`src/rtl/pmem_arbiter_fsm.sv`:
```
// Two-requester arbiter for the single physical-memory port: D-cache has priority,
// with a starvation streak that forces an I-cache grant after STARVE_LIMIT D grants.
module pmem_arbiter_fsm #(
   parameter int ADDR_W       = 16,
   parameter int BLOCK_W      = 128,
   parameter int STARVE_LIMIT = 4
) (
   input  logic               clk,
   input  logic               rst_n,
   input  logic               icache_pmem_read,
   input  logic [ADDR_W-1:0]  icache_pmem_address,
   input  logic               dcache_pmem_read,
   input  logic               dcache_pmem_write,
   input  logic [ADDR_W-1:0]  dcache_pmem_address,
   input  logic [BLOCK_W-1:0] dcache_pmem_wdata,
   input  logic               pmem_resp,
   input  logic [BLOCK_W-1:0] pmem_rdata,
   output logic               icache_mem_resp,
   output logic [BLOCK_W-1:0] icache_mem_rdata,
   output logic               dcache_mem_resp,
   output logic [BLOCK_W-1:0] dcache_mem_rdata,
   output logic               pmem_read,
   output logic               pmem_write,
   output logic [ADDR_W-1:0]  pmem_address,
   output logic [BLOCK_W-1:0] pmem_wdata,
   output logic               arb_busy
);

   localparam int STRK_W = $clog2(STARVE_LIMIT + 1);

   typedef enum logic [1:0] {
      ST_IDLE   = 2'd0,
      ST_I_BUSY = 2'd1,
      ST_D_BUSY = 2'd2,
      ST_DONE   = 2'd3
   } state_t;

   state_t             r_state;
   logic [STRK_W-1:0]  r_streak;
   logic               r_pmem_read;
   logic               r_pmem_write;
   logic [ADDR_W-1:0]  r_pmem_address;
   logic [BLOCK_W-1:0] r_pmem_wdata;

   logic w_d_req;
   logic w_starved;
   logic w_grant_i;

   assign w_d_req   = dcache_pmem_read | dcache_pmem_write;
   assign w_starved = (r_streak == STRK_W'(STARVE_LIMIT));
   assign w_grant_i = icache_pmem_read & (~w_d_req | w_starved);

   // Arbitration FSM; strobes, address, write data and the streak are all registered here.
   always_ff @(posedge clk or negedge rst_n) begin
      if (!rst_n) begin
         r_state        <= ST_IDLE;
         r_streak       <= '0;
         r_pmem_read    <= 1'b0;
         r_pmem_write   <= 1'b0;
         r_pmem_address <= '0;
         r_pmem_wdata   <= '0;
      end else begin
         case (r_state)
            ST_IDLE: begin
               if (w_grant_i) begin
                  r_state        <= ST_I_BUSY;
                  r_pmem_read    <= 1'b1;
                  r_pmem_write   <= 1'b0;
                  r_pmem_address <= icache_pmem_address;
                  r_streak       <= '0;
               end else if (w_d_req) begin
                  // A simultaneous read+write is illegal; the write-back takes precedence.
                  r_state        <= ST_D_BUSY;
                  r_pmem_write   <= dcache_pmem_write;
                  r_pmem_read    <= ~dcache_pmem_write;
                  r_pmem_address <= dcache_pmem_address;
                  if (dcache_pmem_write) begin
                     r_pmem_wdata <= dcache_pmem_wdata;
                  end
                  if (icache_pmem_read && !w_starved) begin
                     r_streak <= r_streak + STRK_W'(1);
                  end
               end else begin
                  r_state <= ST_IDLE;
               end
            end
            ST_I_BUSY, ST_D_BUSY: begin
               if (pmem_resp) begin
                  r_state      <= ST_DONE;
                  r_pmem_read  <= 1'b0;
                  r_pmem_write <= 1'b0;
               end
            end
            ST_DONE: begin
               r_state      <= ST_IDLE;
               r_pmem_read  <= 1'b0;
               r_pmem_write <= 1'b0;
            end
            default: begin
               r_state      <= ST_IDLE;
               r_pmem_read  <= 1'b0;
               r_pmem_write <= 1'b0;
            end
         endcase
      end
   end

   assign pmem_read        = r_pmem_read;
   assign pmem_write       = r_pmem_write;
   assign pmem_address     = r_pmem_address;
   assign pmem_wdata       = r_pmem_wdata;
   assign arb_busy         = (r_state == ST_I_BUSY) | (r_state == ST_D_BUSY);
   // Completion is forwarded in the same cycle as pmem_resp, only to the current owner.
   assign icache_mem_resp  = (r_state == ST_I_BUSY) & pmem_resp;
   assign dcache_mem_resp  = (r_state == ST_D_BUSY) & pmem_resp;
   assign icache_mem_rdata = pmem_rdata;
   assign dcache_mem_rdata = pmem_rdata;

endmodule

```
`config.mk`:
```
export PLATFORM = asap7
export DESIGN_NAME = pmem_arbiter_fsm
export DESIGN_NICKNAME = d
export VERILOG_FILES = /design/src/rtl/pmem_arbiter_fsm.sv
export SDC_FILE = /design/constraint.sdc
export NUM_CORES = 1
export LEC_CHECK = 0
export BUFFER_PORTS_ARGS = -buffer_cell BUFx2_ASAP7_75t_R
export CELL_PAD_IN_SITES_DETAIL_PLACEMENT = 1
export CELL_PAD_IN_SITES_GLOBAL_PLACEMENT = 1
export CORE_AREA = 2 2 22.2 22.4
export CORNER = BC
export DETAILED_ROUTE_END_ITERATION = 10
export DIE_AREA = 0 0 24.2 24.4
export PLACE_DENSITY = 0.84
export SLEW_MARGIN = 0
export SYNTH_ARGS = -nofsm -noshare
export SYNTH_HDL_FRONTEND = slang
export SYNTH_SLANG_ARGS = --single-unit
```
`constraint.sdc`:
```
# times in ps, capacitances in fF
create_clock -name clk -period 190 [get_ports clk]
set_input_delay 38 -clock clk [delete_from_list [all_inputs] [get_ports clk]]
set_output_delay 38 -clock clk [all_outputs]
set_load 2 [all_outputs]
```
==> impl_results.md, run 1 <==
* Status: finished with violations
* Failing checks: negative setup slack
* Post-synth top area cell: DFFASRHQNx1
* Endpoints failing setup at 115
* CTS sink count at 151
* Hold_sp: icache_pmem_address[6]
* Slew Limit Fails at 0
* Critical Path Source Type: register
* Asr flop ratio synth at 100.0%
* Cell Area, Synth at 120.3 um2
* Clock Latency Late Sink at 65 ps
* Synth warn at 1
* DRT antenna net count at 0
* CTS Buf Count at 17
* Total wire length at 4730 um
* RSZ-0062 raised after global routing: true
* Final worst-path cycle share at 111.6%
* Synth unique cells at 28
* Sequential fraction of the synthesis area at 47.58%
* Static Leakage at 100.6 nW
* First-pass GRT wire length at 6126 um
* CORE AREA at 402.4 um2
* Port bufs at ~310
* Maxcap violations at 0
* DR vias/cell at 6.240
* Post-synthesis cell count at 938
* H-tree depth at 4
* # fillers at 2599
* Final Core Density at 42.42%
* Drt pass-1 iters at 4
* Synthesized area per cell at 0.1283 um2
* R2R Path Start: r_state[0]
* Post-synth top cells: BUFx2, INVx1, DFFASRHQNx1
* Die X at 24.20 um
* Critical Path Start: r_state[0]
* NumNets Final at 1796
* Final Power at 7.483 mW
* Slew @ Worst Pin at 73.23 ps
* Vias in the first global route at 9802
* CTS tree: built
* Reg2reg setup slack at -16 ps
* Die area at 590.5 um2
* Register bit total from synthesis at 151
* WP data required at 152 ps
* Total Routing Usage GR at approximately 8.5%
* Headroom to the max-slew limit at 77.12%
* Worst Setup Slack, final at -22.04 ps
* Fmax at approximately 4700 MHz
* DRC at 0
* Total gr overflow at 0
* Largest net degree at the start of global routing at 39
* Final Skew at 3.795 ps
* Final Wtd Congestion at 0.5364
* Fin. Hold Viols at 0
* Cells on worst reg2reg path at 8
* CTS Root Cell: BUFx4
* Iter 0 DRT Violations at 118
* Most instantiated library cell after synthesis: BUFx2
* Synth top area share at roughly 48%
* Share of layout cells above drive strength 1 at 59.54%
* Tmin final at about 210 ps
* Synth Flop Type: DFFASRHQNx1
* Clock Pin Slew Worst Setup and Hold Paths at 13 ps
* Drt wl/cell at about 2.8 um
* WS Path Type: register to primary output
* DP HPWL at 2912 um
* Clk buf depth at 2
* Via Count at a little over 10000
* Endpoint class of the critical path: primary output
* PwrDens at ~44000 mW/mm2
* CP max FO at 6
* Hold crit path type: input port to register
* # rows at 74
* Ports at ~700
* Initial Util at 29.90%
* Worst hold stages at 3
* CP arrival at 174 ps
* # diodes at 0
* Die height at 24.40 um
* Synth area leaders: DFFASRHQNx1, BUFx2, OA21x2
* Area Overhead vs Synth at 41.89%
* Worst vdd ir at 9.046 mV
==> power by group <==
group / internal [mW] / switching [mW]
sequential: 2.09 / 0.441
clock: 0.674 / 0.511
combinational: 2.06 / 1.70
total: 4.83 / 2.66
==> cell type report <==
type	count	area [um2]	share of cell area, %
Tie cell	151	6.605	3.869
Tap cell	148	4.316	2.528
Clock inverter	9	0.7727	0.4526
Sequential cell	151	57.24	33.53
Inverter	153	6.794	3.980
Multi-Input combinational cell	341	34.18	20.02
Timing Repair Buffer	687	56.38	33.03
Clock buffer	23	4.432	2.596
==> logic make-up after synthesis <==
logic type                Yosys count  share of synthesized area, %
buffers and inverters             445                         24.42
AOI/OAI and AO/OA                 175                         15.48
and+or+nand+nor                   164                         12.23
DFF                               151                         47.58
xor gates and xnor gates            2                        0.2666
other                               1                       0.03635
==> cells in the final DEF (no fill, tap or decap), types with 19 or more instances in the layout <==
cell,Yosys,routed
AND2x2,19,19
AO21x1,19,19
BUFx2,259,598
BUFx3,17,38
BUFx6f,15,29
DFFASRHQNx1,151,151
INVx1,152,150
NAND2x1,133,126
OA21x2,130,130
TIEHIx1,1,151
==> sequential cells by signal (all words and copies together) (netlist names) <==
register / cells
pmem_wdata: 128
pmem_address: 16
r_streak: 3
r_state: 2
pmem_read: 1
pmem_write: 1
==> through the flow <==
stage               setup TNS (ps)  hold slack (ps)  std cells  area [um2]  worst slack, ps
floorplan                        0            21.10       1088       126.9            12.83
finish                       -1065            4.114       1663       170.7           -22.04
global route                 -1701           0.1512       1663       170.7           -27.62
detailed placement               0            46.10       1293       135.4            10.62
CTS                         -68.97           -2.058       1601       161.1           -24.78
global placement                 0            46.04       1293       135.4            12.45
==> worst max-delay path, stage by stage, from the launching register on <==
cell and delay (ps):
DFFASRHQNx1 47, BUFx6f 20, XOR2x2 26, BUFx3 14
==> what timing repair did <==
item / CTS / global route
setup buffers: 8 / 27
cloned: 0 / 16
resized for setup: 12 / 79
pin swaps: 2 / 4
hold buffers: 268 / 19
setup endpoints to repair: 3 / 40
endpoints found under the hold margin: 164 / 11
==> worst paths after layout <==
path,endpoint
max,arb_busy
min,pmem_address[6]
max reg2reg,pmem_wdata[62]
min reg2reg,pmem_wdata[2]
max in group asynchronous,pmem_wdata[31]
min in group asynchronous,pmem_wdata[99]
==> metal layers <==
metal | global-route usage (%) | wire, um | up-vias
M7 | 0.1339 | 10 | -
M6 | 3.325 | 172 | 24
M5 | 4.081 | 409 | 236
M4 | 5.588 | 666 | 391
M3 | 15.80 | 2091 | 793
M2 | 14.63 | 1380 | 5362
M1 | - | - | 3571
Power figures use the tool's default switching activity.
==> inputs of run 2 (changes only) <==
GPL_ROUTABILITY_DRIVEN = 0   (was unset)
RECOVER_POWER = 25   (was unset)
==> impl_results.md, run 2 (synthesized netlist as in run 1, its figures left out) <==
* CTS sink count at between 150 and 200
* CTS tree: built
* Slew Limit Fails at 0
* DR vias/cell at 6.237
* H-tree depth at 4
* Port bufs at roughly 310
* First-pass GRT wire length at 6126 um
* Worst vdd ir at 9.032 mV
* Iter 0 DRT Violations at 131
* Ports at 699
* Combinational power share at between 50 and 60%
* CP arrival at 174 ps
* Initial Util at between 20% and 30%
* DRT antenna net count at 0
* Fmax at 4717 MHz
* CTS Buf Count at 17
* CP max stage delay at 47 ps
* # rows at 74
* Die X at 24.20 um
* Final non-filler cell total at 1663
* Final Skew at 3.802 ps
* Die height at 24.40 um
* Total Routing Usage GR at 8.504%
* Clock Pin Slew Worst Setup and Hold Paths at 13 ps
* Seq pwr share at 33.9%
* PwrDens at between 40000 and 50000 mW/mm2
* CORE AREA at 402.4 um2
* Total wire length at 4733 um
* Final worst-path cycle share at 111.6%
* Commonest non-fill, non-tap cell in the layout: BUFx2
* Clock Latency Late Sink at roughly 65 ps
* # diodes at 0
* Endpoint class of the critical path: primary output
* Status: finished with violations
* Headroom to the max-slew limit at 59.57%
* NetSw at ~2.7 mW
* CP max FO at 6
* Slew @ Worst Pin at 129.4 ps
* Largest net degree at the start of global routing at 39
* Vias in the first global route at 9802
* Worst Setup Slack, final at -22.02 ps
* RSZ-0062 raised after global routing: true
* WS Path Type: register to primary output
* Share of layout cells above drive strength 1 at a little under 60%
* Crit-path cells: BUFx6f, XOR2x2, BUFx3
* Drt wl/cell at 2.846 um
* Total gr overflow at 0
* Maxcap violations at 0
* NumNets Final at approximately 1800
* Critical-path cell with the highest stage delay: DFFASRHQNx1
* Failing checks: negative setup slack
* Int Power at 4.826 mW
* DRC at 0
* Clk buf depth at 2
* Most frequent cells in the layout: BUFx2, DFFASRHQNx1, TIEHIx1, INVx1, OA21x2
* Tmin final at approximately 210 ps
* Hold crit path type: input port to register
* Area Overhead vs Synth at 41.75%
* Max FFs per register at 128
* Critical Path Source Type: register
* Placed insts at 1293
* Fin. Hold Viols at 0
* Endpoints failing setup at 115
* DP HPWL at 2912 um
* Static Leakage at 100.4 nW
* WP data required at approximately 150 ps
* Drt pass-1 iters at 4
* Fin Hold WS at 4.074 ps
* CTS Root Cell: BUFx4
* Die area at 590.5 um2
* Via Count at 10372
* Clock network power share at 15.9%
* Sw frac at 35.50%
## run 2: cell types whose count changed in the layout (fill, tap and decap cells not counted)
| cell | before | now |
|---|---|---|
| BUFx2 | 598 | 606 |
| BUFx3 | 38 | 31 |
| BUFx6f | 29 | 28 |
## run 2: final cells by class
cell class,instances,area [um2]
Multi-Input combinational cell,341,34.18
Tie cell,151,6.605
Inverter,153,6.794
Sequential cell,151,57.24
Clock buffer,23,4.432
Clock inverter,9,0.7727
Fill cell,2602,231.9
Timing Repair Buffer,687,56.21
Tap cell,148,4.316
## run 2: timing repair
item,4_1_cts,5_1_grt
hold buffers,268,19
endpoints found under the hold margin,164,11
cloned,0,16
resized for setup,12,79
setup buffers,8,27
pin swaps,2,4
endpoints found under the setup margin,3,40
## run 2: per-stage QoR
stage	cell area [um2]	TNS [ps]	total power [mW]	setup slack [ps]	utilization [%]
3_3_place_gp	135.4	0	5.596	12.45	33.65
6_report	170.5	-1049	7.482	-22.02	42.38
3_5_place_dp	135.4	0	5.646	10.62	33.65
4_1_cts	161.1	-68.97	7.029	-24.78	40.03
5_1_grt	170.5	-1701	7.721	-27.62	42.38
2_1_floorplan	126.9	0	4.819	12.83	-
## run 2: power groups by stage
stage	Combinational (mW)	Clock [mW]	Sequential (mW)
4_1_cts	3.34	1.19	2.50
6_report	3.76	1.19	2.53
5_1_grt	3.93	1.23	2.56
3_3_place_gp	3.08	0	2.52
3_5_place_dp	3.12	0	2.52
2_1_floorplan	2.35	0	2.47
## run 2: final timing paths
check,start,end,slack (ps),cells past startpoint
min in group asynchronous,rst_n,pmem_wdata[99],16,3
max in group asynchronous,rst_n,pmem_wdata[15],119,3
hold reg to reg,pmem_wdata[2],pmem_wdata[2],48,2
hold / removal,icache_pmem_address[6],pmem_address[6],4,3
setup / recovery,r_state[0],arb_busy,-22,3
setup reg to reg,r_state[0],pmem_wdata[62],-16,8
## run 2: worst max-delay path, delay by kind of cell, from the launching register on
family                 cells  cell delay, ps
flip-flops                 1              47
XOR/XNOR                   1              26
buffers and inverters      2              34
## run 2: routing by layer
metal	wire length (um)	part of all wire (%)	track usage, %	vias to the layer above
M5	408	8.6	4.081	238
M3	2094	44	15.80	803
M1	-	-	-	3571
M6	172	3.6	3.325	24
M2	1376	29	14.63	5347
M4	671	14	5.588	389
M7	10	0.21	0.1339	-
==> inputs of run 3 (changes only) <==
ABC_AREA = 1   (was unset)
CORE_AREA = 2 2 23.6 23.8   (was 2 2 22.2 22.4)
DIE_AREA = 0 0 25.6 25.8   (was 0 0 24.2 24.4)
PLACE_DENSITY = 0.86   (was 0.84)
==> impl_results.md, run 3 <==
* Initial Util at a little over a third
* CP arrival at approximately 170 ps
* Die height at 25.80 um
* Worst hold stages at 4
* DR vias/cell at between 6 and 7
* Post-synth top cells: BUFx2, INVx1, DFFASRHQNx1
* Die X at roughly 26 um
* Headroom to the max-slew limit at 73.53%
* Cell Area, Synth at 165.5 um2
* Endpoints failing setup at ~120
* Most instantiated library cell after synthesis: BUFx2
* Via Count at 12583
* Reg2reg setup slack at -17 ps
* Asr flop ratio synth at 100.0%
* PwrDens at 38860 mW/mm2
* Area Overhead vs Synth at 41.16%
* Max FFs per register at 128
* Hold_sp: dcache_pmem_wdata[54]
* Clock network power share at between 15 and 20%
* Status: finished with violations
* Worst vdd ir at 16.54 mV
* Total Routing Usage GR at between 9 and 10%
* Clk buf depth at 2
* Slew @ Worst Pin at 84.69 ps
* Combinational power share at about three fifths
* Vias in the first global route at approximately 12000
* Endpoint, Worst Hold: pmem_wdata[54]
* Iter 0 DRT Violations at 240
* NetSw at between 3 and 4 mW
* R2R Path Start: r_streak[1]
* Synth area leaders: DFFASRHQNx1, NAND3x2, BUFx2
* CTS tree: built
* WP data required at roughly 150 ps
* Commonest non-fill, non-tap cell in the layout: BUFx2
* Slew Limit Fails at 0
* Maxcap violations at 0
* DRC at 0
* DRT antenna net count at 0
* WS Path Type: register to primary output
* CTS Root Cell: BUFx8
* CORE AREA at 465.4 um2
* Synthesized area per cell at 0.1493 um2
* Hold crit path type: input port to register
* Synth Flop Type: DFFASRHQNx1
* Tmin final at 209.0 ps
* # diodes at 0
* Ports at 699
* # rows at 80
* Final Power at 9.080 mW
* Total gr overflow at 0
* Clock Latency Late Sink at 65 ps
* First-pass GRT wire length at approximately 7300 um
* Die area at about 660 um2
* Register bit total from synthesis at roughly 150
* RSZ-0062 raised after global routing: true
* CP max FO at 3
* Worst Setup Slack, final at -19.02 ps
* Synth unique cells at 23
* Sequential fraction of the synthesis area at 34.58%
* Drt pass-1 iters at 4
* Failing checks: negative setup slack
* Total wire length at roughly 5800 um
* Cells on worst reg2reg path at 10
* Int Power at 5.179 mW
* Post-synth top area cell: DFFASRHQNx1
* Drt wl/cell at 3.004 um
* Setup Slack @ Placement at -8.533 ps
* Final Skew at 9.673 ps
* Synth warn at 1
* Sw frac at 42.97%
* CTS Buf Count at 17
* Synth top area share at 34.58%
* H-tree depth at 4
* NumNets Final at about 2100
* Critical Path Source Type: register
* Fmax at 4784 MHz
* Share of layout cells above drive strength 1 at about three fifths
* DP HPWL at 3478 um
* Seq pwr share at 24.1%
* Final Core Density at between 50 and 60%
* Most frequent cells in the layout: BUFx2, DFFASRHQNx1, TIEHIx1, OAI21x1, INVx1
* CTS sink count at 151
* Final worst-path cycle share at 110.0%
* Post-synthesis cell count at approximately 1100
* Clock Pin Slew Worst Setup and Hold Paths at about 12 ps
* Endpoint class of the critical path: primary output
* Worst r2r dst: pmem_wdata[82]
* Largest net degree at the start of global routing at 25
* Port bufs at 314
* Static Leakage at ~130 nW
* Fin. Hold Viols at 0
-- run 3: changes by cell type after synthesis, moves of 26 or more --
cell,change
OAI21x1,+129
OA21x2,-128
NAND2x2,+101
NAND3x2,+99
NAND2x1,-79
AOI21x1,+36
BUFx2,+29
NAND3x1,+26
-- run 3: layout make-up --
type                    instances  area (um2)
fillers                      2942       231.7
clock inverters                 9      0.7727
repair buffers                812       73.51
well taps                     160       4.666
flip-flops and latches        151       57.24
tie cells                     151       6.605
clock buffers                  22       6.255
inverters                     157       7.421
multi-input cells             483       77.20
-- run 3: cell families (layout without fill, tap and decap cells) --
logic type / after synthesis / in the layout / synth area share [%]
flip-flops: 151 / 151 / 34.58
AND/OR/NAND/NOR: 310 / 310 / 33.59
buffers and inverters: 474 / 1000 / 19.63
AO/OA/AOI/OAI: 173 / 173 / 12.17
other: 1 / 151 / 0.02642
-- run 3: what timing repair did --
| item | CTS | global route |
|---|---|---|
| setup buffers | 3 | 92 |
| endpoints found under the setup margin | 11 | 169 |
| endpoints found under the hold margin | 163 | 75 |
| resized for setup | 9 | 222 |
| pin swaps | 3 | 151 |
| cloned | 0 | 21 |
| hold buffers | 215 | 98 |
-- run 3: worst max-delay path, stage by stage, from the launching register on --
cell	delay (ps)
DFFASRHQNx1	42
BUFx3	19
INVx2	7
NAND2x2	12
NOR2x1	12
BUFx3	18
-- run 3: metrics by stage --
| step | cells | hold slack, ps | area, um2 | TNS, ps |
|---|---|---|---|---|
| after detailed placement | 1494 | 37.83 | 184.0 | -229.3 |
| after global routing | 1945 | -0.1699 | 233.7 | -2045 |
| after floorplan | 1259 | 21.10 | 172.1 | 0 |
| final | 1945 | 1.992 | 233.7 | -889.9 |
| after CTS | 1743 | 0.06434 | 207.2 | -67.44 |
| after global placement | 1494 | 37.67 | 184.0 | -120.6 |
-- run 3: power by group through the flow --
stage / Clock [mW] / Sequential [mW] / Combinational, mW
floorplan: 0 / 2.14 / 3.40
global placement: 0 / 2.15 / 4.40
detailed placement: 0 / 2.16 / 4.46
CTS: 1.58 / 2.14 / 4.69
global route: 1.62 / 2.21 / 5.56
finish: 1.56 / 2.18 / 5.34
-- run 3: how the worst max path moves through the flow --
stage | start | endpoint | slack [ps] | cells after the start
6_report | r_state[1] | dcache_mem_resp | -19 | 5
5_1_grt | r_state[1] | dcache_mem_resp | -29 | 5
4_1_cts | r_state[0] | arb_busy | -24 | 5
3_5_place_dp | dcache_pmem_write | pmem_wdata[114] | -9 | 9
3_3_place_gp | dcache_pmem_write | pmem_wdata[113] | -7 | 9
2_1_floorplan | r_streak[0] | pmem_wdata[10] | 4 | 7
-- run 3: layer usage --
layer  wire length [um]  global-route usage (%)  vias to the layer above  share of wire, %
M7                    1                       0                        -             0.017
M2                 1699                   16.06                     6807                29
M5                  401                   3.824                      214               6.9
M3                 2812                   17.33                      870                48
M4                  800                   6.398                      424                14
M6                  129                   2.255                       12               2.2
M1                    -                       -                     4256                 -
